--- src/rtl/reduction_sequencer.sv ---
// reduction_sequencer: accumulates eight-operand groups over a LOW/HIGH two-step
// reduction and presents the 32-bit sum, sticky wrap flag and group count.
module reduction_sequencer #(
  parameter int W = 16
) (
  input  logic           clk,
  input  logic           rst,
  input  logic           in_valid,
  output logic           in_ready,
  input  logic [8*W-1:0] in_data,
  input  logic           in_last,
  output logic           out_valid,
  input  logic           out_ready,
  output logic [31:0]    out_data,
  output logic           out_overflow,
  output logic [15:0]    out_count,
  output logic           busy
);
  // One extra bit above the widest addend captures the carry out of bit 31.
  localparam int SW = (W + 3 > 32 ? W + 3 : 32) + 1;
  typedef enum logic [1:0] {IDLE, LOW, HIGH, DONE} state_t;
  state_t         state;
  logic [8*W-1:0] data_r;
  logic           last_r;
  logic [W+1:0]   partial;
  logic [31:0]    acc;
  logic [W+1:0]   lo_sum;
  logic [W+1:0]   hi_sum;
  logic [SW-1:0]  total;
  always_comb begin
    lo_sum = '0;
    hi_sum = '0;
    for (int i = 0; i < 4; i++) begin
      lo_sum = lo_sum + (W+2)'(data_r[i*W +: W]);
      hi_sum = hi_sum + (W+2)'(data_r[(i+4)*W +: W]);
    end
    total = SW'(acc) + SW'(partial) + SW'(hi_sum);
  end
  assign in_ready  = state == IDLE;
  assign out_valid = state == DONE;
  assign busy      = state != IDLE;
  assign out_data  = acc;
  always_ff @(posedge clk or posedge rst)
    if (rst) begin
      state        <= IDLE;
      data_r       <= '0;
      last_r       <= 1'b0;
      partial      <= '0;
      acc          <= '0;
      out_overflow <= 1'b0;
      out_count    <= '0;
    end else
      case (state)
        IDLE: if (in_valid) begin
          data_r    <= in_data;
          last_r    <= in_last;
          out_count <= out_count + {15'd0, out_count != 16'hFFFF};
          state     <= LOW;
        end
        LOW: begin
          partial <= lo_sum;
          state   <= HIGH;
        end
        HIGH: begin
          acc          <= total[31:0];
          out_overflow <= out_overflow | (|total[SW-1:32]);
          state        <= last_r ? DONE : IDLE;
        end
        DONE: if (out_ready) begin
          acc          <= '0;
          out_overflow <= 1'b0;
          out_count    <= '0;
          state        <= IDLE;
        end
      endcase
endmodule

--- config.mk ---
export PLATFORM = asap7
export DESIGN_NAME = reduction_sequencer
export DESIGN_NICKNAME = d
export VERILOG_FILES = /design/src/rtl/reduction_sequencer.sv
export SDC_FILE = /design/constraint.sdc
export NUM_CORES = 1
export LEC_CHECK = 0
export ABC_AREA = 1
export BUFFER_PORTS_ARGS = -buffer_cell BUFx2_ASAP7_75t_R
export CAP_MARGIN = 5
export CORE_ASPECT_RATIO = 1.5
export CORE_MARGIN = 1.5
export CORE_UTILIZATION = 35
export CORNER = TC
export DETAILED_ROUTE_END_ITERATION = 16
export PLACE_DENSITY = 0.66
export SLEW_MARGIN = 15
export SYNTH_ARGS = -nofsm -noshare
export SYNTH_HDL_FRONTEND = slang
export SYNTH_SLANG_ARGS = --single-unit
export TNS_END_PERCENT = 10
--- constraint.sdc ---
# times in ps, capacitances in fF
create_clock -name clk -period 1570 [get_ports clk]
set_input_delay 157 -clock clk [delete_from_list [all_inputs] [get_ports clk]]
set_output_delay 157 -clock clk [all_outputs]
set_load 5 [all_outputs]
Yosys cells after proc, flatten, opt, wreduce, memory -nomap -nowiden

Cells that the tools add are included.

Bits in registers: 198
Bits of input ports: 133
Output and inout port bits: 52
Logic and storage cells: 42

$add $sub $neg: 9
Equality and inequality tests: 6
Multiplexer cells: 11
Bitwise operators: 1
Reductions and logical operators: 8

Operators with widths:

| cell                 | number |
|---|---|
| $pmux 32 s2          | 1 |
| $add 17x16->18       | 2 |
| $add 18x16->18       | 2 |
| $add 16x16->17       | 2 |
| $add 32x18->33       | 1 |
| $add 33x18->33       | 1 |
| $mux 16              | 2 |
| $mux 32              | 1 |
| $pmux 16 s2          | 1 |
| $add 16x1->16        | 1 |
| $ne 16x16->1 const B | 1 |
| $pmux 2 s4           | 1 |
| $mux 2               | 3 |
| $reduce_and 2->1     | 3 |
| $reduce_bool 2->1    | 3 |
| $eq 2x2->1 const B   | 2 |
| $reduce_and 3->1     | 1 |
| $eq 2x1->1 const B   | 1 |
| $logic_not 2->1      | 1 |
| $ne 2x1->1 const B   | 1 |
| $ne 2x2->1 const B   | 1 |
| $pmux 1 s2           | 1 |
| $mux 1               | 1 |
| $or 1x1->1           | 1 |

Logic depth before layout (Yosys ltp)

Gate-level depths: netlist of run 1.

Word-level depth: 6
Depth in mapped cells: 17
Depth with buffers taken out: 16

Least setup slack after synthesis of run 1

No wires, ideal clock.

Path kind: flip-flop to flip-flop
Start: register acc[2], in the netlist out_data[2]
End: register acc[24], in the netlist out_data[24]
Library setup time: 28.1 ps
Data arrival time: 576.6 ps
Data required time: 1541.9 ps
Setup slack: 965.3 ps
Stages on the path, launching flop included: 17
Path buffers: 1
Clock period less this slack: 604.7 ps
Cells stage by stage: DFFASRHQNx1 INVx1 FAx1 FAx1 FAx1 OR2x2 BUFx2 FAx1 INVx1 NOR2x1 OA21x2 AOI21x1 OAI21x1 NAND3x1 AOI21x1 OAI21x1 AOI21x1

Cells in the longest elaborated chain, start to end: 3

Ends and longest elaborated chain:

| item                     | RTL line | source |
|---|---|---|
| start: declaration       | 26       | `logic [31:0] acc;` |
| start signal: assignment | 65       | `acc <= total[31:0];` |
| $add 32x18->33           | 37       | `total = SW'(acc) + SW'(partial) + SW'(hi_sum);` |
| $add 33x18->33           | 37       |  |
| $pmux 32 s2              | 53       | `case (state)` |

No other way between the ends.
A chain may end at the register's enable or synchronous reset.

Worst setup path after layout of run 1

Start: register data_r[114]
End: register acc[26], in the netlist out_data[26]

Cells in the longest elaborated chain, start to end: 3

Ends and longest elaborated chain:

| item                     | RTL line | source |
|---|---|---|
| start: declaration       | 23       | `logic [8*W-1:0] data_r;` |
| start signal: assignment | 55       | `data_r <= in_data;` |
| $add 18x16->18           | 35       | `hi_sum = hi_sum + (W+2)'(data_r[(i+4)*W +: W]);` |
| $add 33x18->33           | 37       |  |
| $pmux 32 s2              | 53       |  |

No other way between the ends.

==> results.cfg, run 1 <==
[drt]
dr.pass1.iters = 4
routed_wirelength_um = 3880
wl_per_cell_um = 2.07
drt_iter0_markers = 308
ant_nets = 0
viasPerCell = 6.25
drc_errors = 0
via_count = 11699

[cells_and_area]
nNetsFinal = 1886
postLayoutCoreUtil_pct = 42.0
syn_to_final_growth_pct = 18.2
fillers = 2528
drive_above_1_share_pct = 21.7
n_antenna_cell = 0

[setup_path]
critPathMostFrequentCell = FAx1
arrival_ps = 676
crit_path_max_fanout = 4
end_kind = register
max_stage_delay_ps = 103
worst_ep_required_time_ps = 1628
cp-start-kind = register
crit_slowest_cell = FAx1
crit_chain = FAx1 > INVx1 > FAx1 > FAx1 > OR2x2 > FAx1 > INVx1 > NOR2x1 > OA21x2 > NAND2x1 > AOI21x1 > NAND2x1 > NAND2x2 > NAND2x1 > AO21x2 > NOR2x2
critPathKind = reg2reg

[die]
die-area_um2 = 668
num_rows = 102
fp.dieW_um = 21.6
initial_core_util_pct = 35.5
core_area_um2 = 512
die_h_um = 30.9
pin_count = 185

[timing]
whs_ps = 57.4
slew_violations = 0
worstMarginPinSlew_ps = 253
worst_slack_ps = 952
hold_violations = 0
rsz0062_at_grt = false
worst_clock_skew_ps = 10.4
tns_ps = 0
fmax_mhz = 1620
min_period_over_period_pct = 39.3
finalCriticalPeriod_ps = 618
relSlewSlack_pct = 20.9
setup-violations-final = 0

[synthesis]
synth.distinct_cells = 41
avgSynthCellArea_um2 = 0.141
synth_top_area_share_pct = 41.3
yosysWarnings = 1
synth-seq-area-share_pct = 41.3
ys_async_sr_fraction_pct = 100
synth-seq-cells = 198
postSynthCellCount = 1291
synth_area_leaders = DFFASRHQNx1, FAx1, NOR2x1
yosysTopAreaCell = DFFASRHQNx1
syn-cell-area_um2 = 182
synth-main-ff-cell = DFFASRHQNx1

[clock_network]
numCtsBuffers = 17
cts-hold-fix-buffers = 0
insertion_delay_ps = 84
cts_tree = built
clockBufferDepth = 2
cts_setup_buffers = 0
cts-htree-levels = 4
path_clk_slew_ps = 14
cts_resized = 0
cts-root-buf = BUFx8
numClockSinks = 198

[global_route]
track_usage_pct = 7.22
grt_pass1_vias = 11287
grt_pass1_wl_um = 6110
grt_max_degree = 104
grt.overflow.total = 0

[placement]
gp_congestion = 0.584
dp_slack_ps = 950
port_buffers = 184
post-dp-hpwl_um = 3180

[hold_path]
hp-class = reg2reg

[outcome]
status = complete, no violations

[flow_run]
max_cap_viol_count = 0
[synthesized netlist by cell type (18+ instances only)]
| cell | count |
|---|---|
| FAx1 | 96 |
| XOR2x2 | 48 |
| AND2x2 | 19 |
| BUFx2 | 37 |
| NOR2x1 | 219 |
| AOI21x1 | 43 |
| DFFASRHQNx1 | 198 |
| OAI21x1 | 36 |
| INVx1 | 233 |
| AO21x1 | 164 |
| NAND2x1 | 55 |
| OA21x2 | 21 |
| AO22x1 | 18 |
[logic make-up after synthesis]
| kind of cell | after synthesis | synth area share [%] |
|---|---|---|
| simple gates | 356 | 18.1 |
| compound gates | 295 | 16.4 |
| buf+inv | 278 | 7.45 |
| flops | 198 | 41.3 |
| fa+ha+maj | 98 | 10.9 |
| xor+xnor | 65 | 5.75 |
| other cells | 1 | 0.0241 |
[layer usage]
metal | global-route usage (%) | wire, um | vias to the layer above
M2 | 15.3 | 1340 | 6686
M1 | - | - | 4326
M3 | 15.0 | 2010 | 596
M5 | 2.59 | 151 | 0
M6 | 0 | 0 | 0
M4 | 2.37 | 368 | 91
M7 | 0 | 0 | -
[worst max-delay path: cells and delay by family, from the launching register on]
kind	cells	cell delay (ps)
buf+inv	2	44
flops	1	72
compound gates	3	79
fa+ha+maj	4	257
simple gates	7	137
[cells in the final DEF, fill, tap and decap left out, drive strengths merged, types with 4 or more instances in the layout]
cell type	instances
INV	246
NOR2	225
BUF	213
DFFASRHQN	198
TIEHI	198
AO21	165
FA	96
NAND2	59
XOR2	49
AOI21	43
OAI21	36
AND2	22
OA21	21
AO22	19
AND3	16
XNOR2	16
OR2	13
NAND3	8
AND5	4
[registers in the layout (all words and copies together) (netlist names)]
register      count
partial          18
data_r          128
last_r            1
out_count        16
out_overflow      1
out_data         32
state             2
[through the flow]
stage                     area, um2  cells
final                           215   1873
after global routing            215   1873
after CTS                       214   1871
after detailed placement        207   1840
after global placement          207   1840
after floorplan                 190   1488
[cell type report]
type	instances	area, um2	area share, %
Multi-Input combinational cell	814	93.1	43.3
Sequential cell	198	75.1	34.9
Timing Repair Buffer	191	14.8	6.88
Inverter	237	10.5	4.87
Tie cell	198	8.66	4.03
Clock buffer	22	6.04	2.81
Tap cell	204	5.95	2.77
Clock inverter	9	0.831	0.387
[path summary, 6_finish.rpt]
| path | slack [ps] | to | start | depth (start not counted) |
|---|---|---|---|---|
| max | 952 | out_data[26] | data_r[114] | 16 |
| min | 57 | out_count[9] | out_count[9] | 1 |
| max reg2reg | 952 | out_data[26] | data_r[114] | 16 |
| min reg2reg | 57 | out_count[9] | out_count[9] | 1 |
| max in group asynchronous | 1254 | out_data[9] | rst | 4 |
| min in group asynchronous | 94 | out_count[14] | rst | 2 |
Power of run 1 is not shown: default switching activity piles up to over one toggle a cycle in this logic, so the estimate is an artifact.
==> inputs of run 2 (changes only) <==
==> constraint.sdc (replaced) <==
# times in ps, capacitances in fF
create_clock -name clk -period 620 [get_ports clk]
set_input_delay 62 -clock clk [delete_from_list [all_inputs] [get_ports clk]]
set_output_delay 62 -clock clk [all_outputs]
set_load 5 [all_outputs]
==> run 2 against run 1 <==
Die area stayed put. Cell area increased by 5.0%. Non-clock buffer count is 127 higher. Sequential cell count is the same. Sequential share of layout area fell by 1.7 points. Clock skew decreased by 0.44 ps. Via count is 4.6% higher. Global-route usage up 0.13 points. Utilization rose by 2.1 points. Setup slack lost 940 ps. Wire length is 2.6% higher.
==> results.cfg, run 2 (same netlist as run 1, synthesis figures left out) <==
[global_route]
grt_pass1_wl_um = 6250
track_usage_pct = 7.35
grt_max_degree = 143
grt.overflow.total = 0
grt_pass1_vias = 11890

[setup_path]
setup.worst_path.start = data_r[73]
cp-start-kind = register
r2r_slack_ps = 14
timing.rr.end = out_data[31]
critPathKind = reg2reg
end_kind = register
worst_ep_required_time_ps = 680
r2r_start = data_r[73]
cp_top_family = adder cells
max_stage_delay_ps = 94
rr_worst_depth = 14
arrival_ps = 666
worst-path-buf-inv = 1
crit_path_max_fanout = 5
crit_chain = INVx1 > FAx1 > FAx1 > FAx1 > XOR2x2 > NAND2x1 > NOR2x1 > NAND2x1 > OAI21x1 > NAND3x1 > AOI21x1 > NAND2x1 > OAI21x1 > NOR2x2
crit_slowest_cell = FAx1

[flow_run]
max_cap_viol_count = 0

[timing]
worst_clock_skew_ps = 9.98
slew_violations = 0
worstMarginPinSlew_ps = 213
worst_slack_ps = 14.5
min_period_over_period_pct = 97.7
finalCriticalPeriod_ps = 606
hold_violations = 0
setup-violations-final = 0
whs_ps = 4.68
rsz0062_at_grt = true
fmax_mhz = 1650
relSlewSlack_pct = 33.3

[hold_path]
holdPathEnd = data_r[91]
worstHoldStart = in_data[91]
hp-class = in2reg
hold_path_depth = 2

[placement]
gp_congestion = 0.600
dp_slack_ps = -8.82
port_buffers = 184
post_dp_cell_area_um2 = 207
post-dp-hpwl_um = 3170

[cells_and_area]
drive_above_1_share_pct = 27.2
nNetsFinal = 2013
top_register = data_r
mostFrequentLayoutCell = BUFx2
fin_area_um2 = 226
postLayoutCoreUtil_pct = 44.1
syn_to_final_growth_pct = 24.1
layout_common_cells = BUFx2, INVx1, NOR2x1, DFFASRHQNx1, TIEHIx1
largest_reg_flops = 128
n_antenna_cell = 0

[drt]
drc_errors = 0
via_count = 12243
ant_nets = 0
viasPerCell = 6.12
wl_per_cell_um = 1.99
drt_iter0_markers = 286
dr.pass1.iters = 4
routed_wirelength_um = 3980

[clock_network]
insertion_delay_ps = 84
path_clk_slew_ps = 15
cts-root-buf = BUFx8
cts-htree-levels = 4
clockBufferDepth = 2
numClockSinks = 198
numCtsBuffers = 17
cts_tree = built

[die]
core_area_um2 = 512
num_rows = 102
fp.dieW_um = 21.6
pin_count = 185
initial_core_util_pct = 35.5
die-area_um2 = 668
die_h_um = 30.9

[outcome]
status = complete, no violations
-- run 2: changes by cell type in the layout (fill, tap and decap cells not counted), sizes merged --
cell  previous run  this run
INV            246       245
BUF            213       341
-- run 2: cell type report --
| cell class | count | area [um2] |
|---|---|---|
| Inverter | 237 | 10.5 |
| Fill cell | 2496 | 286 |
| Timing Repair Buffer | 318 | 25.3 |
| Clock buffer | 23 | 6.31 |
| Clock inverter | 8 | 0.773 |
| Sequential cell | 198 | 75.1 |
| Tie cell | 198 | 8.66 |
| Multi-Input combinational cell | 814 | 93.1 |
| Tap cell | 204 | 5.95 |
-- run 2: what timing repair did --
action | CTS | global route
setup buffers | 3 | 0
pin swaps | 3 | 15
gates resized for setup | 0 | 0
endpoints found under the hold margin | 111 | 20
endpoints found under the setup margin | 7 | 9
hold buffers | 111 | 9
gates cloned | 0 | 0
-- run 2: worst max-delay path by stage --
stage / endpoint / slack, ps / cells after the start
finish: out_data[31] / 14 / 14
global placement: out_data[24] / 11 / 14
detailed placement: out_data[24] / -9 / 14
floorplan: out_data[24] / 15 / 16
global route: out_data[31] / -3 / 14
CTS: out_data[26] / 15 / 15
-- run 2: worst register-to-register path, stage by stage (launching register included) --
cell,delay (ps)
DFFASRHQNx1,65
INVx1,22
FAx1,86
FAx1,94
FAx1,76
XOR2x2,45
NAND2x1,27
NOR2x1,20
NAND2x1,18
OAI21x1,17
NAND3x1,28
AOI21x1,24
NAND2x1,29
OAI21x1,18
NOR2x2,14
-- run 2: stage by stage --
stage | setup TNS [ps] | cells
after floorplan | 0 | 1488
after global placement | 0 | 1841
after detailed placement | -13.8 | 1841
after CTS | 0 | 1986
after global routing | -2.71 | 2000
final | 0 | 2000
-- run 2: routing by layer --
metal / wire (um) / vias to the layer above / global-route usage (%)
M2: 1420 / 6951 / 15.8
M1: - / 4583 / -
M6: 0 / 0 / 0
M4: 344 / 98 / 2.31
M3: 2060 / 609 / 15.4
M7: 0 / - / 0
M5: 150 / 2 / 2.45
Power of run 2 is left out for the same reason.
==> inputs of run 3 (changes only) <==
==> constraint.sdc (replaced) <==
# times in ps, capacitances in fF
create_clock -name clk -period 620 [get_ports clk]
set_input_delay 62 -clock clk [delete_from_list [all_inputs] [get_ports clk]]
set_output_delay 62 -clock clk [all_outputs]
set_load 10 [all_outputs]
==> run 3 against run 2 <==
Wire length fell by 0.45%. Setup slack improved by 3.0 ps. Die area did not move. Critical path depth rose by 2. Register-to-register slack improved by 3 ps. Critical path type unchanged. Utilization fell by 0.14 points.
==> results.cfg, run 3 (same netlist as run 1, synthesis figures left out) <==
[setup_path]
cp-start-kind = register
crit_path_max_fanout = 4
end_kind = register
critPathKind = reg2reg
worst_ep_required_time_ps = 680
arrival_ps = 663

[drt]
via_count = 12186
ant_nets = 0
viasPerCell = 6.09
dr.pass1.iters = 4
drt_iter0_markers = 265
drc_errors = 0
wl_per_cell_um = 1.98
routed_wirelength_um = 3960

[die]
initial_core_util_pct = 35.5
die_h_um = 30.9
die-area_um2 = 668
fp.dieW_um = 21.6
num_rows = 102
pin_count = 185
core_area_um2 = 512

[hold_path]
hp-class = in2reg

[clock_network]
numCtsBuffers = 17
insertion_delay_ps = 88
cts_resized = 0
clockBufferDepth = 2
path_clk_slew_ps = 17
cts_tree = built
cts-root-buf = BUFx8
cts-htree-levels = 4
numClockSinks = 198

[global_route]
use_m3_pct = 15.6
grt.overflow.total = 0
grt_util_m4_pct = 2.03
grt_max_degree = 163
grt_pass1_vias = 12000
grt-busiest-layer = M3
grt_util_m2_pct = 15.5
track_usage_pct = 7.34
grt_pass1_wl_um = 6240

[cells_and_area]
drive_above_1_share_pct = 27.3
final_cells = 2000
nNetsFinal = 2012
fillers = 2435
syn_to_final_growth_pct = 23.7
n_antenna_cell = 0
layout_common_cells = BUFx2, INVx1, NOR2x1, DFFASRHQNx1, TIEHIx1
top_register = data_r
mostFrequentLayoutCell = BUFx2
largest_reg_flops = 128

[timing]
rsz0062_at_grt = true
relSlewSlack_pct = 28.6
worst_clock_skew_ps = 13.6
worstMarginPinSlew_ps = 229
hold_violations = 0
min_period_over_period_pct = 97.2
whs_ps = 5.94
worst_slack_ps = 17.5
slew_violations = 0
setup-violations-final = 0
finalCriticalPeriod_ps = 603
tns_ps = 0
fmax_mhz = 1660

[placement]
gp_congestion = 0.576
dp_slack_ps = -1.49
port_buffers = 184
dp.cells = 1844
post-dp-hpwl_um = 3190

[outcome]
status = complete, no violations

[flow_run]
max_cap_viol_count = 0
## run 3: critical path, stage by stage, from the launching register on
cell         delay, ps
DFFASRHQNx1         74
FAx1                68
INVx1               26
FAx1                71
FAx1                77
XOR2x2              39
INVx1               21
NOR2x1              14
INVx1               17
NOR2x1              23
AOI21x1             19
OAI21x1             19
NAND3x1             27
AOI21x1             24
NAND2x1             29
OAI21x1             18
NOR2x2              14
## run 3: final cells by class
| class | count | area (um2) | area share (%) |
|---|---|---|---|
| Clock buffer | 24 | 6.44 | 2.87 |
| Clock inverter | 8 | 0.919 | 0.409 |
| Inverter | 237 | 10.5 | 4.66 |
| Multi-Input combinational cell | 814 | 93.1 | 41.4 |
| Sequential cell | 198 | 75.1 | 33.4 |
| Tap cell | 204 | 5.95 | 2.65 |
| Tie cell | 198 | 8.66 | 3.85 |
| Timing Repair Buffer | 317 | 24.2 | 10.8 |
## run 3: path summary, 6_finish.rpt
| kind | startpoint | end | slack [ps] | cells past startpoint |
|---|---|---|---|---|
| worst min-delay path | in_data[121] | data_r[121] | 6 | 2 |
| worst max-delay path | partial[11] | out_data[31] | 17 | 16 |
| worst min register to register | out_count[9] | out_count[9] | 58 | 1 |
| max in group asynchronous | rst | data_r[73] | 446 | 4 |
| min in group asynchronous | rst | data_r[54] | 10 | 3 |
| worst max register to register | partial[11] | out_data[31] | 17 | 16 |
## run 3: layer usage
metal / wire, um / vias to the layer above
M7: 0 / -
M1: - / 4584
M2: 1410 / 6888
M5: 140 / 2
M4: 320 / 87
M6: 0 / 0
M3: 2080 / 625
## run 3: metrics by stage
stage / cell area (um2) / utilization (%)
3_5_place_dp: 208 / 40.6
2_1_floorplan: 190 / -
4_1_cts: 224 / 43.7
3_3_place_gp: 208 / 40.6
5_1_grt: 225 / 44.0
6_report: 225 / 44.0
## run 3: timing repair
action	CTS	global route
hold buffers	116	3
pin swaps	3	11
setup buffers	3	0
hold endpoints to repair	117	3
setup endpoints to repair	3	9
gates cloned	0	0
Power of run 3 is left out for the same reason.
